$ cat config.mk
export PLATFORM = asap7
export DESIGN_NAME = lmul_arb
export DESIGN_NICKNAME = d
export VERILOG_FILES = /design/src/rtl/lmul_pkg.sv /design/src/rtl/lmul_tag_fifo.sv /design/src/rtl/lmul_arb.sv
export SDC_FILE = /design/constraint.sdc
export NUM_CORES = 1
export LEC_CHECK = 0
export ABC_AREA = 0
export CORE_UTILIZATION = 55
export CORNER = BC
export DETAILED_ROUTE_END_ITERATION = 6
export DONT_BUFFER_PORTS = 1
export GPL_ROUTABILITY_DRIVEN = 1
export PLACE_DENSITY = 0.84
export SLEW_MARGIN = 15
export SYNTH_ARGS = -nofsm -noshare
export SYNTH_HDL_FRONTEND = slang
export SYNTH_SLANG_ARGS = --single-unit
$ cat constraint.sdc
# times in ps, capacitances in fF
create_clock -name clk -period 475 [get_ports clk]
set_input_delay 47.5 -clock clk [delete_from_list [all_inputs] [get_ports clk]]
set_output_delay 47.5 -clock clk [all_outputs]
set_load 1 [all_outputs]
$ cat src/rtl/lmul_pkg.sv
// Shared types and the round-robin pick helper for the BF16 multiplier front end.
// Pure combinational helpers; no state lives here.
package lmul_pkg;

  localparam int BF16_W  = 16;
  localparam int MAX_REQ = 8;
  localparam int IDX_W   = 3;

  typedef logic [BF16_W-1:0] bf16_t;

  typedef struct packed {
    logic             found;
    logic [IDX_W-1:0] idx;
  } pick_t;

  // Search starts one past the last winner and wraps at nreq-1, so the last
  // winner is considered last.
  function automatic pick_t rr_pick(input logic [MAX_REQ-1:0] valid,
                                    input logic [IDX_W-1:0]   ptr,
                                    input int                 nreq);
    pick_t            r;
    logic [IDX_W-1:0] cand;
    r    = '0;
    cand = ptr;
    for (int k = 0; k < MAX_REQ; k++) begin
      if (k < nreq) begin
        cand = (int'(cand) == nreq - 1) ? '0 : cand + IDX_W'(1);
        if (!r.found && valid[cand]) begin
          r.found = 1'b1;
          r.idx   = cand;
        end
      end
    end
    return r;
  endfunction

endpackage

$ cat src/rtl/lmul_tag_fifo.sv
// Tag FIFO recording which requester owns each in-flight product.
// Zero-latency head; push ignored when full, pop ignored when empty.
module lmul_tag_fifo #(
  parameter int W     = 2,
  parameter int DEPTH = 8
) (
  input  logic                     clk,
  input  logic                     rst,
  input  logic                     push,
  input  logic                     pop,
  input  logic [W-1:0]             din,
  output logic [W-1:0]             head,
  output logic                     full,
  output logic                     empty,
  output logic [$clog2(DEPTH):0]   count
);

  localparam int AW = $clog2(DEPTH);
  localparam int CW = AW + 1;

  logic [W-1:0]  mem [DEPTH];
  logic [AW-1:0] wr_ptr;
  logic [AW-1:0] rd_ptr;
  logic          do_push;
  logic          do_pop;

  assign full    = (count == CW'(DEPTH));
  assign empty   = (count == '0);
  assign head    = mem[rd_ptr];
  assign do_push = push && !full;
  assign do_pop  = pop && !empty;

  always_ff @(posedge clk) begin
    if (rst) begin
      wr_ptr <= '0;
      rd_ptr <= '0;
      count  <= '0;
    end else begin
      if (do_push) wr_ptr <= wr_ptr + AW'(1);
      if (do_pop)  rd_ptr <= rd_ptr + AW'(1);
      case ({do_push, do_pop})
        2'b10:   count <= count + CW'(1);
        2'b01:   count <= count - CW'(1);
        default: count <= count;
      endcase
    end
  end

  // Storage carries no reset; only the pointers define validity.
  always_ff @(posedge clk) begin
    if (do_push) mem[wr_ptr] <= din;
  end

endmodule

$ cat src/rtl/lmul_arb.sv
// Round-robin front end sharing one BF16 multiplier among NREQ requesters.
// Zero added latency both ways; issue stalls when DEPTH products are in flight.
module lmul_arb
  import lmul_pkg::*;
#(
  parameter int NREQ  = 4,
  parameter int TAGW  = 2,
  parameter int DEPTH = 8
) (
  input  logic                     clk,
  input  logic                     rst,
  input  logic [NREQ-1:0]          req_valid,
  output logic [NREQ-1:0]          req_ready,
  input  logic [NREQ*BF16_W-1:0]   req_a,
  input  logic [NREQ*BF16_W-1:0]   req_b,
  output logic [NREQ-1:0]          rsp_valid,
  input  logic [NREQ-1:0]          rsp_ready,
  output logic [BF16_W-1:0]        rsp_p,
  output logic                     m_i_valid,
  input  logic                     m_i_ready,
  output logic [BF16_W-1:0]        m_i_a,
  output logic [BF16_W-1:0]        m_i_b,
  input  logic                     m_o_valid,
  output logic                     m_o_ready,
  input  logic [BF16_W-1:0]        m_o_p,
  output logic [$clog2(DEPTH):0]   inflight,
  output logic                     err_orphan
);

  logic [TAGW-1:0] ptr;
  logic [TAGW-1:0] gnt;
  logic [TAGW-1:0] head;
  pick_t           pick;
  logic            full;
  logic            empty;
  logic            accept;
  logic            ret_pop;

  always_comb begin
    pick = rr_pick(MAX_REQ'(req_valid), IDX_W'(ptr), NREQ);
    gnt  = TAGW'(pick.idx);
  end

  // Full blocks issue even when a pop is pending, keeping rsp_ready off the
  // req_ready path.
  assign m_i_valid = pick.found && !full;
  assign m_i_a     = req_a[BF16_W*gnt +: BF16_W];
  assign m_i_b     = req_b[BF16_W*gnt +: BF16_W];
  assign accept    = m_i_valid && m_i_ready;

  always_comb begin
    req_ready = '0;
    if (pick.found) req_ready[gnt] = m_i_ready && !full;
  end

  // With no tag outstanding, stray products are drained and flagged.
  always_comb begin
    rsp_valid = '0;
    m_o_ready = 1'b1;
    if (!empty) begin
      rsp_valid[head] = m_o_valid;
      m_o_ready       = rsp_ready[head];
    end
  end

  assign rsp_p   = m_o_p;
  assign ret_pop = m_o_valid && m_o_ready && !empty;

  always_ff @(posedge clk) begin
    if (rst) begin
      ptr        <= TAGW'(NREQ - 1);
      err_orphan <= 1'b0;
    end else begin
      if (accept) ptr <= gnt;
      if (m_o_valid && empty) err_orphan <= 1'b1;
    end
  end

  lmul_tag_fifo #(
    .W     (TAGW),
    .DEPTH (DEPTH)
  ) u_tag_fifo (
    .clk   (clk),
    .rst   (rst),
    .push  (accept),
    .pop   (ret_pop),
    .din   (gnt),
    .head  (head),
    .full  (full),
    .empty (empty),
    .count (inflight)
  );

endmodule

$ cat asap7_excerpts/config.mk
# Some lines of asap7/config.mk
# The design's config.mk overrides what is set with ?=.
export DONT_USE_CELLS          = *x1p*_ASAP7* *xp*_ASAP7*
export DONT_USE_CELLS          += SDF* ICG*
export IO_PLACER_H             ?= M4
export IO_PLACER_V             ?= M5
export PLACE_DENSITY ?= 0.60
export MIN_ROUTING_LAYER       ?= M2
export MIN_CLK_ROUTING_LAYER   ?= M4
export MAX_ROUTING_LAYER       ?= M7
$ cat asap7_excerpts/tech.lef
# Some lines of asap7/lef/asap7_tech_1x_201209.lef
LAYER M2
  TYPE ROUTING ;
  DIRECTION HORIZONTAL ;
  WIDTH 0.018 ;
  PITCH 0.045 0.036 ;
END M2
LAYER M3
  TYPE ROUTING ;
  DIRECTION VERTICAL ;
  PITCH 0.036 ;
  WIDTH 0.018 ;
END M3
LAYER M4
  TYPE ROUTING ;
  DIRECTION HORIZONTAL ;
  PITCH 0.048 ;
  WIDTH 0.024 ;
END M4
LAYER M5
  TYPE ROUTING ;
  DIRECTION VERTICAL ;
  PITCH 0.048 ;
  WIDTH 0.024 ;
END M5
LAYER M6
  TYPE ROUTING ;
  DIRECTION HORIZONTAL ;
  PITCH 0.064 ;
  WIDTH 0.032 ;
END M6
LAYER M7
  TYPE ROUTING ;
  DIRECTION VERTICAL ;
  PITCH 0.064 ;
  WIDTH 0.032 ;
  TYPE ROUTING ;
  DIRECTION VERTICAL ;
END M7
# Some lines of asap7/lef/asap7sc7p5t_28_R_1x_220121a.lef
SITE asap7sc7p5t
  CLASS CORE ;
  SIZE 0.054 BY 0.270 ;
END asap7sc7p5t
$ cat asap7_excerpts/setRC.tcl
# Some lines of asap7/setRC.tcl
# Resistance in kohm and capacitance in fF, per um of wire. Final timing uses extracted values instead.
set_layer_rc -layer M2 -resistance 4.62311E-02 -capacitance 1.84542E-01
set_layer_rc -layer M3 -resistance 3.63251E-02 -capacitance 1.53955E-01
set_layer_rc -layer M4 -resistance 2.03083E-02 -capacitance 1.89434E-01
set_layer_rc -layer M5 -resistance 1.93005E-02 -capacitance 1.71593E-01
set_layer_rc -layer M6 -resistance 1.18619E-02 -capacitance 1.76146E-01
set_layer_rc -layer M7 -resistance 1.25311E-02 -capacitance 1.47030E-01
set_wire_rc -signal -resistance 3.23151E-02 -capacitance 1.73323E-01
set_wire_rc -clock -resistance 5.13971E-02 -capacitance 1.44549E-01
$ cat asap7_excerpts/cells.lib
/* An excerpt, not the whole library; the values are those that the flow read. Cells: for some kinds
   of gate, the type with the most instances after synthesis of run 1. It also covers part of the
   worst setup path after synthesis of run 1. Some of that path's arcs have their delay table, with
   only the index points near the path's slews and loads. Where several tables fit an arc's edges,
   the slowest sets its delay; tables that set no delay on this path are left out. Further tables
   are examples, with their first few index points only. Units and nominal conditions, the same in
   each file, are given once. Everything else is left out. */
/* asap7/lib/NLDM/asap7sc7p5t_AO_RVT_FF_nldm_211120.lib.gz */
library (asap7sc7p5t_AO_RVT_FF_nldm_211120) {
  delay_model : table_lookup;
  capacitive_load_unit (1,ff);
  leakage_power_unit : "1pW";
  time_unit : "1ps";
  voltage_unit : "1V";
  nom_temperature : 0;
  nom_voltage : 0.77;
  operating_conditions (PVT_0P77V_0C) {
    process : 1;
    temperature : 0;
    voltage : 0.77;
  }
  cell (AO21x1_ASAP7_75t_R) {
    area : 0.08748;
    leakage_power () {
      value : 82.0151;
    }
    pin (Y) {
      direction : output;
      function : "(A1 * A2) + (B)";
    }
    pin (A1) {
      direction : input;
      capacitance : 0.620008;
    }
    pin (A2) {
      direction : input;
      capacitance : 0.634173;
    }
    pin (B) {
      direction : input;
      capacitance : 0.634463;
    }
  }
}
/* asap7/lib/NLDM/asap7sc7p5t_INVBUF_RVT_FF_nldm_220122.lib.gz */
library (asap7sc7p5t_INVBUF_RVT_FF_nldm_211120) {
  lu_table_template (delay_template_7x7_x1) {
    variable_1 : input_net_transition;
    variable_2 : total_output_net_capacitance;
  }
  cell (INVx1_ASAP7_75t_R) {
    area : 0.04374;
    pin (Y) {
      direction : output;
      function : "!A";
      timing () {
        related_pin : "A";
        timing_sense : negative_unate;
        timing_type : combinational;
        cell_fall (delay_template_7x7_x1) {
          index_1 ("10, 20, 40, 80");
          index_2 ("1.44, 2.88");
          values ( \
            "7.93671, 11.3697", \
            "10.1602, 14.3589", \
            "13.0167, 18.6943", \
            "16.525, 24.021" \
          );
        }
      }
    }
    pin (A) {
      direction : input;
      capacitance : 0.683716;
    }
  }
}
/* asap7/lib/NLDM/asap7sc7p5t_OA_RVT_FF_nldm_211120.lib.gz */
library (asap7sc7p5t_OA_RVT_FF_nldm_211120) {
  lu_table_template (delay_template_7x7_x1) {
    variable_1 : input_net_transition;
    variable_2 : total_output_net_capacitance;
  }
  power_lut_template (power_template_7x7_x1) {
    variable_1 : input_transition_time;
    variable_2 : total_output_net_capacitance;
  }
  cell (OA211x2_ASAP7_75t_R) {
    area : 0.11664;
    pin (Y) {
      direction : output;
      function : "(A1 * B * C) + (A2 * B * C)";
      timing () {
        related_pin : "C";
        timing_sense : positive_unate;
        timing_type : combinational;
        when : "(A1 * A2 * B)";
        cell_fall (delay_template_7x7_x1) {
          index_1 ("5, 10");
          index_2 ("1.44, 2.88");
          values ( \
            "27.1437, 30.0481", \
            "28.6706, 31.5883" \
          );
        }
      }
    }
    pin (A1) {
      direction : input;
      capacitance : 0.541166;
    }
    pin (A2) {
      direction : input;
      capacitance : 0.570419;
    }
    pin (B) {
      direction : input;
      capacitance : 0.437017;
    }
    pin (C) {
      direction : input;
      capacitance : 0.447261;
    }
  }
  cell (OA21x2_ASAP7_75t_R) {
    area : 0.10206;
    leakage_power () {
      value : 118.393;
    }
    pin (Y) {
      direction : output;
      function : "(A1 * B) + (A2 * B)";
      internal_power () {
        related_pin : "B";
        when : "(!A1 * A2)";
        rise_power (power_template_7x7_x1) {
          index_1 ("5, 10, 20");
          index_2 ("1.44, 2.88");
          values ( \
            "0.2211, 0.231332", \
            "0.215092, 0.224645", \
            "0.210249, 0.217085" \
          );
        }
      }
    }
    pin (A1) {
      direction : input;
      capacitance : 0.618357;
    }
    pin (A2) {
      direction : input;
      capacitance : 0.64849;
    }
    pin (B) {
      direction : input;
      capacitance : 0.636321;
    }
  }
}
/* asap7/lib/NLDM/asap7sc7p5t_SIMPLE_RVT_FF_nldm_211120.lib.gz */
library (asap7sc7p5t_SIMPLE_RVT_FF_nldm_250407) {
  lu_table_template (delay_template_7x7) {
    variable_1 : input_net_transition;
    variable_2 : total_output_net_capacitance;
  }
  power_lut_template (power_template_7x7) {
    variable_1 : input_transition_time;
    variable_2 : total_output_net_capacitance;
  }
  cell (AND2x2_ASAP7_75t_R) {
    area : 0.08748;
    cell_leakage_power : 91.3895;
    leakage_power () {
      value : 91.3895;
    }
    pin (Y) {
      direction : output;
      function : "(A * B)";
      internal_power () {
        related_pin : "B";
        rise_power (power_template_7x7) {
          index_1 ("5, 10, 20");
          index_2 ("1.44, 2.88");
          values ( \
            "0.577474, 0.596758", \
            "0.568742, 0.585598", \
            "0.557753, 0.568179" \
          );
        }
      }
    }
    pin (A) {
      direction : input;
      capacitance : 0.565527;
    }
    pin (B) {
      direction : input;
      capacitance : 0.577011;
    }
  }
  cell (AND3x1_ASAP7_75t_R) {
    area : 0.08748;
    pin (Y) {
      direction : output;
      function : "(A * B * C)";
      timing () {
        related_pin : "A";
        timing_sense : positive_unate;
        timing_type : combinational;
        cell_fall (delay_template_7x7) {
          index_1 ("10, 20");
          index_2 ("0.72, 1.44, 2.88");
          values ( \
            "11.8677, 13.7837, 17.2888", \
            "14.2767, 16.2625, 19.8274" \
          );
        }
      }
    }
    pin (A) {
      direction : input;
      capacitance : 0.653322;
    }
    pin (B) {
      direction : input;
      capacitance : 0.612447;
    }
    pin (C) {
      direction : input;
      capacitance : 0.645417;
    }
  }
  cell (NOR3x1_ASAP7_75t_R) {
    area : 0.16038;
    pin (Y) {
      direction : output;
      function : "(!A * !B * !C)";
      timing () {
        related_pin : "C";
        timing_sense : negative_unate;
        timing_type : combinational;
        cell_fall (delay_template_7x7) {
          index_1 ("5, 10");
          index_2 ("1.44, 2.88");
          values ( \
            "11.3355, 14.909", \
            "12.8397, 16.4296" \
          );
        }
      }
    }
    pin (A) {
      direction : input;
      capacitance : 1.43523;
    }
    pin (B) {
      direction : input;
      capacitance : 1.39649;
    }
    pin (C) {
      direction : input;
      capacitance : 1.3572;
    }
  }
  cell (OR3x1_ASAP7_75t_R) {
    area : 0.08748;
    cell_leakage_power : 72.8067;
    leakage_power () {
      value : 72.8067;
    }
    pin (Y) {
      direction : output;
      function : "(A) + (B) + (C)";
    }
    pin (A) {
      direction : input;
      capacitance : 0.653695;
    }
    pin (B) {
      direction : input;
      capacitance : 0.613187;
    }
    pin (C) {
      direction : input;
      capacitance : 0.646268;
    }
  }
}
/* asap7/lib/NLDM/asap7sc7p5t_SEQ_RVT_FF_nldm_220123.lib */
library (asap7sc7p5t_SEQ_RVT_FF_nldm_220123) {
  lu_table_template (delay_template_7x7) {
    variable_1 : input_net_transition;
    variable_2 : total_output_net_capacitance;
  }
  cell (DFFHQNx1_ASAP7_75t_R) {
    area : 0.2916;
    pin (QN) {
      direction : output;
      function : "IQN";
      timing () {
        related_pin : "CLK";
        timing_sense : non_unate;
        timing_type : rising_edge;
        cell_rise (delay_template_7x7) {
          index_1 ("5, 10, 20");
          index_2 ("2.88, 5.76, 11.52");
          values ( \
            "42.5329, 51.6495, 67.6078", \
            "44.0722, 53.2093, 69.1807", \
            "46.6707, 55.7888, 71.7458" \
          );
        }
      }
    }
    pin (CLK) {
      direction : input;
      capacitance : 0.52201;
    }
    pin (D) {
      direction : input;
      capacitance : 0.62135;
    }
    ff (IQN,IQNN) {
      clocked_on : "CLK";
      next_state : "!D";
    }
  }
}
== Use of the excerpt's cells after synthesis of run 1 ==
Cells by type
  AND2x2: number 108, total area 9.448 um^2
  AO21x1: number 53, total area 4.636 um^2
  OA21x2: number 50, total area 5.103 um^2
  OR3x1: number 41, total area 3.587 um^2
  DFFHQNx1: number 32, total area 9.331 um^2
  INVx1: number 32, total area 1.400 um^2
  AND3x1: number 12, total area 1.050 um^2
  OA211x2: number 11, total area 1.283 um^2
  NOR3x1: number 4, total area 0.642 um^2
  other types (22): number 109, total area 10.323 um^2
  total: number 452, total area 46.802 um^2

== Slew, load and delay along the worst setup path after synthesis of run 1 ==
OpenSTA, ideal clock, no wires.
Start of the path
  path type: reg2reg
  launch clock arrival: 0.0 ps
Arc by arc
  DFFHQNx1: timing arc CLK to QN, edge in and out rise to rise, input transition 0.0 ps, load 3.10 fF, cell delay 41.7 ps
  BUFx6f: timing arc A to Y, edge in and out rise to rise, input transition 27.1 ps, load 7.20 fF, cell delay 19.0 ps
  NAND2x1: timing arc B to Y, edge in and out rise to fall, input transition 11.1 ps, load 0.44 fF, cell delay 5.6 ps
  OA211x2: timing arc C to Y, edge in and out fall to fall, input transition 6.9 ps, load 0.64 fF, cell delay 26.1 ps
  OR3x4: timing arc C to Y, edge in and out fall to fall, input transition 9.2 ps, load 2.25 fF, cell delay 34.2 ps
  AND3x1: timing arc A to Y, edge in and out fall to fall, input transition 13.2 ps, load 0.44 fF, cell delay 11.9 ps
  OA211x2: timing arc C to Y, edge in and out fall to fall, input transition 5.0 ps, load 1.33 fF, cell delay 26.9 ps
  BUFx6f: timing arc A to Y, edge in and out fall to fall, input transition 11.0 ps, load 6.20 fF, cell delay 15.5 ps
  OAI21x1: timing arc A2 to Y, edge in and out fall to rise, input transition 8.7 ps, load 2.99 fF, cell delay 14.4 ps
  INVx1: timing arc A to Y, edge in and out rise to fall, input transition 23.1 ps, load 1.65 fF, cell delay 11.3 ps
  FAx1: timing arc CI to CON, edge in and out fall to rise, input transition 13.7 ps, load 1.01 fF, cell delay 17.6 ps
  OR2x2: timing arc A to Y, edge in and out rise to rise, input transition 29.3 ps, load 1.30 fF, cell delay 20.5 ps
  NOR3x1: timing arc C to Y, edge in and out rise to fall, input transition 8.7 ps, load 1.73 fF, cell delay 13.2 ps
  OR3x1: timing arc C to Y, edge in and out fall to fall, input transition 17.2 ps, load 1.24 fF, cell delay 23.7 ps
  AOI21x1: timing arc A1 to Y, edge in and out fall to rise, input transition 11.6 ps, load 0.62 fF, cell delay 8.0 ps
End of the path
  arrival time: 289.5 ps
  data required time: 459.8 ps
  setup slack: 170.2 ps

==> reports/metrics.yaml, run 1 <==
start_kind: "register"
via_per_inst: 7.57
routabilityCongestion: 0.539
pwr-share-comb_pct: 59.4
num_vias: 3666
critPathCaptureType: "output port"
worstPathRequired_ps: 428
avgSynthCellArea_um2: 0.104
hpwlAfterDp_um: 937
synth_compound_area_share_pct: 27.0
hold_path.class: "in2reg"
io_pins: 219
slowest_delay_ps: 52
crit_slowest_cell: "AOI21x1"
syn_inst: 452
fmax_mhz: 2890
power_mw: 0.612
grt_max_degree: 51
synth_seq_cells: 32
p_int_mw: 0.382
track_usage_pct: 10.2
cts_tree: "built"
htreeDepth: 2
ir_drop_mv: 3.31
grt_first_pass_wirelength_um: 1660
core-area_um2: 81.8
arrival_ps: 299
cp_max_fo: 23
dieWidth_um: 11.2
swShare_pct: 37.5
die_area_um2: 126
ctsResizeCount: 0
hold_viol: 0
nets: 574
synth_area_um2: 46.8
rrSetupSlack_ps: 144
first_pass_iters: 3
clock_power_share_pct: 11.0
syn_nets: 609
power_frac_seq_pct: 29.6
layout_common_cells: "AND2x2 (108), AO21x1 (53), OA21x2 (50)"
post_drt_wl_per_cell_um: 2.33
finalWirelength_um: 1130
multi_input_area_um2: 32.4
path_cells: "INVx1 -> AND2x2 -> AO21x1 -> AO32x1 -> AOI21x1 -> BUFx12 -> OR3x1 -> OA21x2"
synth_fa_ha_area_share_pct: 0.436
status: "completed"
leakage_nw: 33.4
initial_core_util_pct: 57.2
drc_errors: 0
drive_gt1_share_pct: 46.2
clk_pin_slew_worst_paths_ps: 23
p_switching_mw: 0.230
fin_skew_ps: 3.13
synth_comb_area_leader: "simple AND/OR/NAND/NOR gates"
finalCriticalPeriod_ps: 346
final_area_um2: 46.4
synth_warnings: 1
finalMaxSlewViolations: 0
io_buffers: 0
synth-xor-area-share_pct: 1.06
detail-route-antenna-nets: 0
fill_cells: 442
rsz0062_at_grt: "false"
max_cap_violations: 0
max-clock-path-buffers: 2
rows: 33
tightest_slew_ps: 192
drt-initial-drc-count: 72
holdWs_ps: 5.44
slew_headroom_pct: 40.0
powerDensity_nw_per_um2: 13200
finalSetupViolCount: 0
die_h_um: 11.2
synth-simple-area-share_pct: 40.7
grt_pass1_vias: 3451
clkLatencyLatePin_ps: 37
place_area_um2: 45.6
fin_setup_tns_ps: 0
cts_made_buffers: 5
syn_to_final_growth_pct: -0.842
crit_type: "reg2out"
yosysSeqAreaShare_pct: 19.9
synth_cell_types: 31
root_buffer: "BUFx2"
seq_area_um2: 9.33
clock_sink_count: 32
final_common_cell: "AND2x2"
antenna_cells: 0
grt-ovfl-total: 0
finalCritPeriodShare_pct: 72.8
## final timing paths
| path | startpoint | endpoint | cells past startpoint |
|---|---|---|---|
| hold / removal | rst | u_tag_fifo.rd_ptr[1] | 1 |
| hold reg to reg | u_tag_fifo.mem[5][0] | u_tag_fifo.mem[5][0] | 2 |
| setup / recovery | ptr[1] | m_i_b[5] | 8 |
| setup reg to reg | register | u_tag_fifo.count[2] | 12 |
## logic make-up after synthesis
family	after synthesis
buf+inv	78
simple gates	211
flops	32
fa+ha+maj	1
xor+xnor	3
compound gates	127
## routing by layer
layer | up-vias | GRT usage [%] | wire, um | part of all wire, %
M3 | 313 | 19.7 | 466 | 41
M6 | 0 | 0 | 0 | 0
M4 | 143 | 5.39 | 198 | 18
M2 | 1792 | 20.0 | 328 | 29
M5 | 0 | 4.76 | 136 | 12
M1 | 1418 | - | - | -
M7 | - | 0 | 0 | 0
## critical path, delay by kind of cell, from the launching register on
family          cells  cell delay [ps]
compound gates      4              109
buf+inv             2               56
flops               1               49
simple gates        2               37
## per-stage QoR
stage / setup slack [ps] / instances / util [%]
2_1_floorplan: 170 / 452 / -
3_3_place_gp: 152 / 474 / 55.5
3_5_place_dp: 143 / 475 / 55.7
4_1_cts: 134 / 483 / 56.6
5_1_grt: 120 / 484 / 56.7
6_report: 129 / 484 / 56.7
## cells in the mapped netlist
cell / instances / area (um^2)
AND2x2: 108 / 9.45
AO21x1: 53 / 4.64
OA21x2: 50 / 5.10
BUFx2: 41 / 2.99
OR3x1: 41 / 3.59
DFFHQNx1: 32 / 9.33
INVx1: 32 / 1.40
NAND2x1: 23 / 2.01
AND3x1: 12 / 1.05
OA211x2: 11 / 1.28
NOR2x1: 9 / 0.787
AOI21x1: 6 / 0.700
BUFx6f: 4 / 0.583
NOR3x1: 4 / 0.642
AND4x1: 3 / 0.306
OR2x2: 3 / 0.262
OAI21x1: 2 / 0.233
OR2x4: 2 / 0.233
OR3x4: 2 / 0.262
OR4x1: 2 / 0.204
XNOR2x2: 2 / 0.321
AND2x4: 1 / 0.146
AND4x2: 1 / 0.117
AO21x2: 1 / 0.102
AO22x1: 1 / 0.131
AO32x1: 1 / 0.117
AOI221x1: 1 / 0.204
BUFx3: 1 / 0.0875
FAx1: 1 / 0.204
OAI22x1: 1 / 0.146
XNOR2x1: 1 / 0.175
## layout make-up
| class | instances | share of cell area, % |
|---|---|---|
| Tap cell | 66 | 4.15 |
| Clock inverter | 1 | 0.157 |
| Clock buffer | 7 | 1.45 |
| Timing Repair Buffer | 4 | 1.29 |
| Multi-Input combinational cell | 342 | 69.8 |
| Sequential cell | 32 | 20.1 |
| Inverter | 32 | 3.02 |
## power by group through the flow
| stage | logic, mW | clock network (mW) | registers, mW |
|---|---|---|---|
| after floorplan | 0.354 | 0 | 0.178 |
| after global placement | 0.356 | 0 | 0.185 |
| after detailed placement | 0.363 | 0 | 0.185 |
| after CTS | 0.363 | 0.0675 | 0.181 |
| after global routing | 0.379 | 0.0698 | 0.183 |
| final | 0.363 | 0.0672 | 0.181 |
## registers in the layout, indices dropped and copies added (netlist names), named ones only
register	count
u_tag_fifo.count	4
u_tag_fifo.mem	16
u_tag_fifo.wr_ptr	3
err_orphan	1
ptr	2
u_tag_fifo.rd_ptr	3
## what timing repair did
item,CTS,global route
hold endpoints to repair,0,1
setup buffers,0,0
hold buffers,0,1
Note: power is estimated with default switching activity, not from simulation.
==> run 2, diff against run 1 <==
ABC_AREA = 1   (was 0)
clock period = 360 ps   (was 475 ps; I/O delays follow)
==> reports/metrics.yaml, run 2 <==
dieWidth_um: 12.3  # was 11.2 um
hold_path.class: "in2reg"  # unchanged
antenna_cells: 0  # unchanged
rsz0062_at_grt: "false"  # unchanged
start_kind: "register"  # unchanged
powerDensity_nw_per_um2: 22300  # was 13200 nW/um^2
syn_nets: 699  # was 609
synth_common_cells: "OAI21x1 (109), AND2x2 (79), AND3x1 (76)"  # was AND2x2 (108), AO21x1 (53), OA21x2 (50)
yosysTopAreaCell: "OAI21x1"  # was AND2x2
hold_viol: 0  # unchanged
placed_cells: 575  # was 475
finalCriticalPeriod_ps: 363
grt_first_pass_wirelength_um: 2010  # was 1660 um
via_per_inst: 7.44  # was 7.57
fin_ws_ps: -3.27  # was 129 ps
first_pass_iters: 4  # was 3
top_regs: "u_tag_fifo.mem (16), u_tag_fifo.count (4)"  # unchanged
ir_drop_mv: 8.38  # was 3.31 mV
drive_gt1_share_pct: 24.7  # was 46.2%
layout_common_cells: "OAI21x1 (109), AND2x2 (79), AND3x1 (76)"  # was AND2x2 (108), AO21x1 (53), OA21x2 (50)
finalCritPeriodShare_pct: 101
fin_cells: 584  # was 484
syn_to_final_growth_pct: -1.81  # was -0.842%
max-clock-path-buffers: 2  # unchanged
num_vias: 4343  # was 3666
io_pins: 219  # unchanged
fin_setup_tns_ps: -21.0  # was 0 ps
synth.most_common_cell: "OAI21x1"  # was AND2x2
die_h_um: 12.3  # was 11.2 um
synth_seq_cells: 32  # unchanged
hpwlAfterDp_um: 1080  # was 937 um
core-area_um2: 102  # was 81.8 um^2
violations: "negative setup slack"
tightest_slew_ps: 131  # was 192 ps
crit_type: "reg2out"  # unchanged
ys.flop_type: "DFFHQNx1"  # unchanged
finalMaxSlewViolations: 0  # unchanged
final_common_cell: "OAI21x1"  # was AND2x2
clock_sink_count: 32  # unchanged
leakage_nw: 38.8  # was 33.4 nW
rows: 37  # was 33
routabilityCongestion: 0.554  # was 0.539
track_usage_pct: 10.1  # was 10.2%
clkLatencyLatePin_ps: 38  # was 37 ps
cp-startpoint: "ptr[0]"  # was ptr[1]
synth_warnings: 1  # unchanged
cp_max_fo: 65  # was 23
grt_max_degree: 66  # was 51
root_buffer: "BUFx2"  # unchanged
fin_skew_ps: 3.35  # was 3.13 ps
ys_top_cells_by_area: "OAI21x1 (22%), DFFHQNx1 (16%), AND2x2 (12%)"  # was AND2x2 (20%), DFFHQNx1 (20%), OA21x2 (11%)
max_cap_violations: 0  # unchanged
synth_top_area_share_pct: 21.9  # was 20.2%
async_flop_share_pct: 0  # unchanged
die_area_um2: 150  # was 126 um^2
wl_m3_um: 563  # was 466 um
yosysSeqAreaShare_pct: 16.1  # was 19.9%
initial_core_util_pct: 56.9  # was 57.2%
synth_area_um2: 58.0  # was 46.8 um^2
drc_errors: 0  # unchanged
wl_m2_um: 377  # was 328 um
clk_pin_slew_worst_paths_ps: 20  # was 23 ps
min_from: "rst"  # unchanged
arrival_ps: 327  # was 299 ps
grt_pass1_vias: 4210  # was 3451
status: "finished, violations left"  # was completed
grt-ovfl-total: 0  # unchanged
drt-initial-drc-count: 54  # was 72
largest_reg_flops: 16  # unchanged
wl_m4_um: 229  # was 198 um
nets: 667  # was 574
rrSetupSlack_ps: 50  # was 144 ps
cts_made_buffers: 5  # unchanged
critPathCaptureType: "output port"  # unchanged
finalWirelength_um: 1290  # was 1130 um
top_register: "u_tag_fifo.mem"  # unchanged
htreeDepth: 2  # unchanged
finalSetupViolCount: 10  # was 0
avgSynthCellArea_um2: 0.107  # was 0.104 um^2
slew_headroom_pct: 59.1  # was 40.0%
fmax_mhz: 2750
synth_cell_types: 29  # was 31
cts_tree: "built"  # unchanged
syn_inst: 542  # was 452
io_buffers: 0  # unchanged
post_drt_wl_per_cell_um: 2.20  # was 2.33 um
detail-route-antenna-nets: 0  # unchanged
worstPathRequired_ps: 324  # was 428 ps
-- run 2: cell types whose count changed after synthesis, sizes merged, moves of 15 or more --
| cell | previous run | this run |
|---|---|---|
| NOR2 | 9 | 24 |
| OAI21 | 2 | 109 |
| AO21 | 54 | 10 |
| NAND2 | 23 | 76 |
| AOI21 | 6 | 21 |
| AND3 | 12 | 81 |
| OA21 | 50 | 1 |
| AND2 | 109 | 79 |
| OR3 | 43 | 0 |
-- run 2: cell families (layout without fill, tap and decap cells) --
group,Yosys count,in the layout,synth area share [%]
compound gates,141,141,27.9
xor+xnor,2,2,0.553
fa+ha+maj,1,1,0.352
buf+inv,96,64,12.5
flops,32,32,16.1
simple gates,270,270,42.6
-- run 2: per-layer routing --
metal  track usage (%)  vias to the layer above
M1                   -                     1691
M4                4.84                      112
M5                3.99                        6
M2                20.9                     2192
M6               0.126                        0
M3                19.6                      342
M7                   0                        -
-- run 2: worst paths after layout --
path	end	cells after the start
hold / removal	u_tag_fifo.rd_ptr[1]	2
setup / recovery	m_i_b[8]	11
setup reg to reg	u_tag_fifo.count[2]	15
hold reg to reg	u_tag_fifo.mem[3][1]	1
-- run 2: what timing repair did --
action / 4_1_cts / 5_1_grt
hold buffers: 1 / 1
gates resized for setup: 0 / 1
setup endpoints to repair: 0 / 27
setup buffers: 0 / 0
endpoints found under the hold margin: 1 / 1
-- run 2: cell type report --
cell class / instances / area (um^2)
tap: 74 / 2.16
inverter: 45 / 2.07
sequential: 32 / 9.35
timing repair buffer: 12 / 1.37
clock buffer: 7 / 0.598
multi-input combinational: 414 / 41.4
fill: 531 / 45.0
-- run 2: worst max-delay path: stages, from the launching register on --
cell and delay (ps):
DFFHQNx2 61, INVx1 20, AO21x2 22, NOR2x2 11, OAI21x1 16, INVx1 10, NAND2x1 8, AO21x2 21
BUFx6f 22, AND3x1 36, OAI21x1 11, NAND2x2 14
-- run 2: stage by stage --
| stage | instance area, um^2 | utilization, % | setup slack [ps] | hold WS [ps] | power (mW) |
|---|---|---|---|---|---|
| floorplan | 58.0 | - | 80.6 | 33.7 | 1.19 |
| global placement | 56.2 | 55.1 | 57.9 | 34.8 | 1.18 |
| detailed placement | 56.2 | 55.1 | 51.1 | 35.0 | 1.20 |
| CTS | 56.8 | 55.8 | 9.49 | 0.255 | 1.27 |
| global route | 56.9 | 55.8 | 3.60 | 1.20 | 1.32 |
| finish | 56.9 | 55.8 | -3.27 | 2.52 | 1.27 |
-- run 2: where the power goes --
group / total [mW] / internal [mW] / switching [mW]
combinational: 0.943 / 0.377 / 0.566
sequential: 0.250 / 0.205 / 0.0455
clock: 0.0778 / 0.0320 / 0.0458
total: 1.27 / 0.613 / 0.658
==> run 3, diff against run 2 <==
--- a/config.mk
+++ b/config.mk
@@ -13,3 +13,3 @@
 export GPL_ROUTABILITY_DRIVEN = 1
-export PLACE_DENSITY = 0.84
+export PLACE_DENSITY_LB_ADDON = 0.3
 export SLEW_MARGIN = 15
==> constraint.sdc (replaced) <==
# times in ps, capacitances in fF
create_clock -name clk -period 360 [get_ports clk]
set_input_delay 54 -clock clk [delete_from_list [all_inputs] [get_ports clk]]
set_output_delay 54 -clock clk [all_outputs]
set_load 1 [all_outputs]
==> reports/metrics.yaml, run 3 (synthesized netlist as in run 2, its figures left out) <==
core-area_um2: 102  # unchanged
cts_made_buffers: 5  # unchanged
leakage_nw: 39.8  # was 38.8 nW
p_int_mw: 0.630  # was 0.613 mW
cts_tree: "built"  # unchanged
initial_core_util_pct: 56.9  # unchanged
fmax_mhz: 2780  # was 2750 MHz
antenna_cells: 0  # unchanged
clkLatencyLatePin_ps: 37  # was 38 ps
finalCriticalPeriod_ps: 360  # was 363 ps
multi_input_area_um2: 41.4  # unchanged
fin_cells: 591  # was 584
drive_gt1_share_pct: 25.7  # was 24.7%
fin_skew_ps: 3.30  # was 3.35 ps
fill_cells: 560  # was 531
tightest_slew_ps: 95.5  # was 131 ps
root_buffer: "BUFx2"  # unchanged
hold_path.class: "in2reg"  # unchanged
first_pass_iters: 4  # unchanged
grt-ovfl-total: 0  # unchanged
clock_power_share_pct: 6.0  # was 6.1%
status: "completed"  # was finished, violations left
final_common_cell: "OAI21x1"  # unchanged
place_area_um2: 56.4  # was 56.2 um^2
drt-initial-drc-count: 72  # was 54
drc_errors: 0  # unchanged
io_pins: 219  # unchanged
die_h_um: 12.3  # unchanged
hpwlAfterDp_um: 1080  # about the same
max_cap_violations: 0  # unchanged
clock_sink_count: 32  # unchanged
max-clock-path-buffers: 2  # unchanged
placed_cells: 578  # was 575
rows: 37  # unchanged
cp_max_fo: 65  # unchanged
detail-route-antenna-nets: 0  # unchanged
start_kind: "register"  # unchanged
swShare_pct: 51.2  # was 51.7%
pwr-share-comb_pct: 75.1  # was 74.2%
finalMaxSlewViolations: 0  # unchanged
io_buffers: 0  # unchanged
power_frac_seq_pct: 18.8  # was 19.7%
largest_reg_flops: 16  # unchanged
critPathCaptureType: "output port"  # unchanged
via_per_inst: 7.20  # was 7.44
p_switching_mw: 0.661  # was 0.658 mW
die_area_um2: 150  # unchanged
grt_first_pass_wirelength_um: 2050  # was 2010 um
seq_area_um2: 9.35  # unchanged
final_util_pct: 56.7  # was 55.8%
ir_drop_mv: 6.48  # was 8.38 mV
hold_viol: 0  # unchanged
grt_pass1_vias: 4135  # was 4210
dieWidth_um: 12.3  # unchanged
finalCritPeriodShare_pct: 100  # was 101%
syn_to_final_growth_pct: -0.277  # was -1.81%
finalWirelength_um: 1290  # about the same
power_mw: 1.29  # was 1.27 mW
rsz0062_at_grt: "true"  # was false
slew_headroom_pct: 70.2  # was 59.1%
finalSetupViolCount: 0  # was 10
final_area_um2: 57.8  # was 56.9 um^2
grt_max_degree: 66  # unchanged
hold_buffers: 0  # was 1
layout_common_cells: "OAI21x1 (109), AND2x2 (79), AND3x1 (76)"  # unchanged
crit_type: "reg2out"  # unchanged
top_regs: "u_tag_fifo.mem (16), u_tag_fifo.count (4)"  # unchanged
post_drt_wl_per_cell_um: 2.19  # was 2.20 um
routabilityCongestion: 0.542  # was 0.554
pre_cts_ws_ps: 37.8  # was 51.1 ps
powerDensity_nw_per_um2: 22300  # about the same
track_usage_pct: 10.2  # was 10.1%
htreeDepth: 2  # unchanged
arrival_ps: 306  # was 327 ps
worstPathRequired_ps: 306  # was 324 ps
top_register: "u_tag_fifo.mem"  # unchanged
nets: 673  # was 667
clk_pin_slew_worst_paths_ps: 21  # was 20 ps
fin_ws_ps: 0.0386  # was -3.27 ps
num_vias: 4258  # was 4343
run 3: path summary, 6_finish.rpt:
check	start	endpoint	slack (ps)	cells after the start
worst max register to register	register	u_tag_fifo.count[2]	63	15
worst min-delay path	rst	u_tag_fifo.wr_ptr[2]	14	1
worst min register to register	u_tag_fifo.mem[6][1]	u_tag_fifo.mem[6][1]	35	1
worst max-delay path	ptr[0]	m_i_b[13]	0.04	12
run 3: power by group through the flow:
stage | combinational [mW] | clock (mW) | sequential [mW]
floorplan | 0.948 | 0 | 0.244
global placement | 0.933 | 0 | 0.251
detailed placement | 0.944 | 0 | 0.252
CTS | 0.946 | 0.0786 | 0.246
global route | 1.02 | 0.0830 | 0.246
finish | 0.970 | 0.0778 | 0.243
run 3: what timing repair did:
| item | 4_1_cts | 5_1_grt |
|---|---|---|
| setup endpoints to repair | 23 | 34 |
| pin swaps | 0 | 2 |
| resized for setup | 1 | 8 |
| setup buffers | 0 | 5 |
run 3: final cells by class:
cell class | count | area share (%)
inverter | 45 | 3.58
sequential | 32 | 16.2
clock buffer | 8 | 1.08
timing repair buffer | 18 | 3.86
tap | 74 | 3.73
multi-input combinational | 414 | 71.6
run 3: stage by stage:
step | hold slack [ps] | TNS [ps]
2_1_floorplan | 33.7 | 0
5_1_grt | 11.1 | -134
4_1_cts | 12.2 | 0
3_3_place_gp | 35.0 | 0
6_report | 13.5 | 0
3_5_place_dp | 35.5 | 0
run 3: routing by layer:
metal	GRT usage (%)	routed length [um]	vias up
M1	-	-	1704
M2	23.0	424	2133
M3	19.0	556	312
M4	5.42	219	103
M5	2.58	90	6
M6	0.126	0	0
M7	0	0	-
run 3: worst max-delay path, cell delays in order (launching register included):
cell,delay (ps)
DFFHQNx2,44
BUFx3,19
INVx1,13
AO21x2,21
NOR2x2,11
OAI21x1,17
INVx1,10
NAND2x1,8
AO21x2,21
BUFx10,23
AND3x1,31
OAI21x1,10
NAND2x2,13
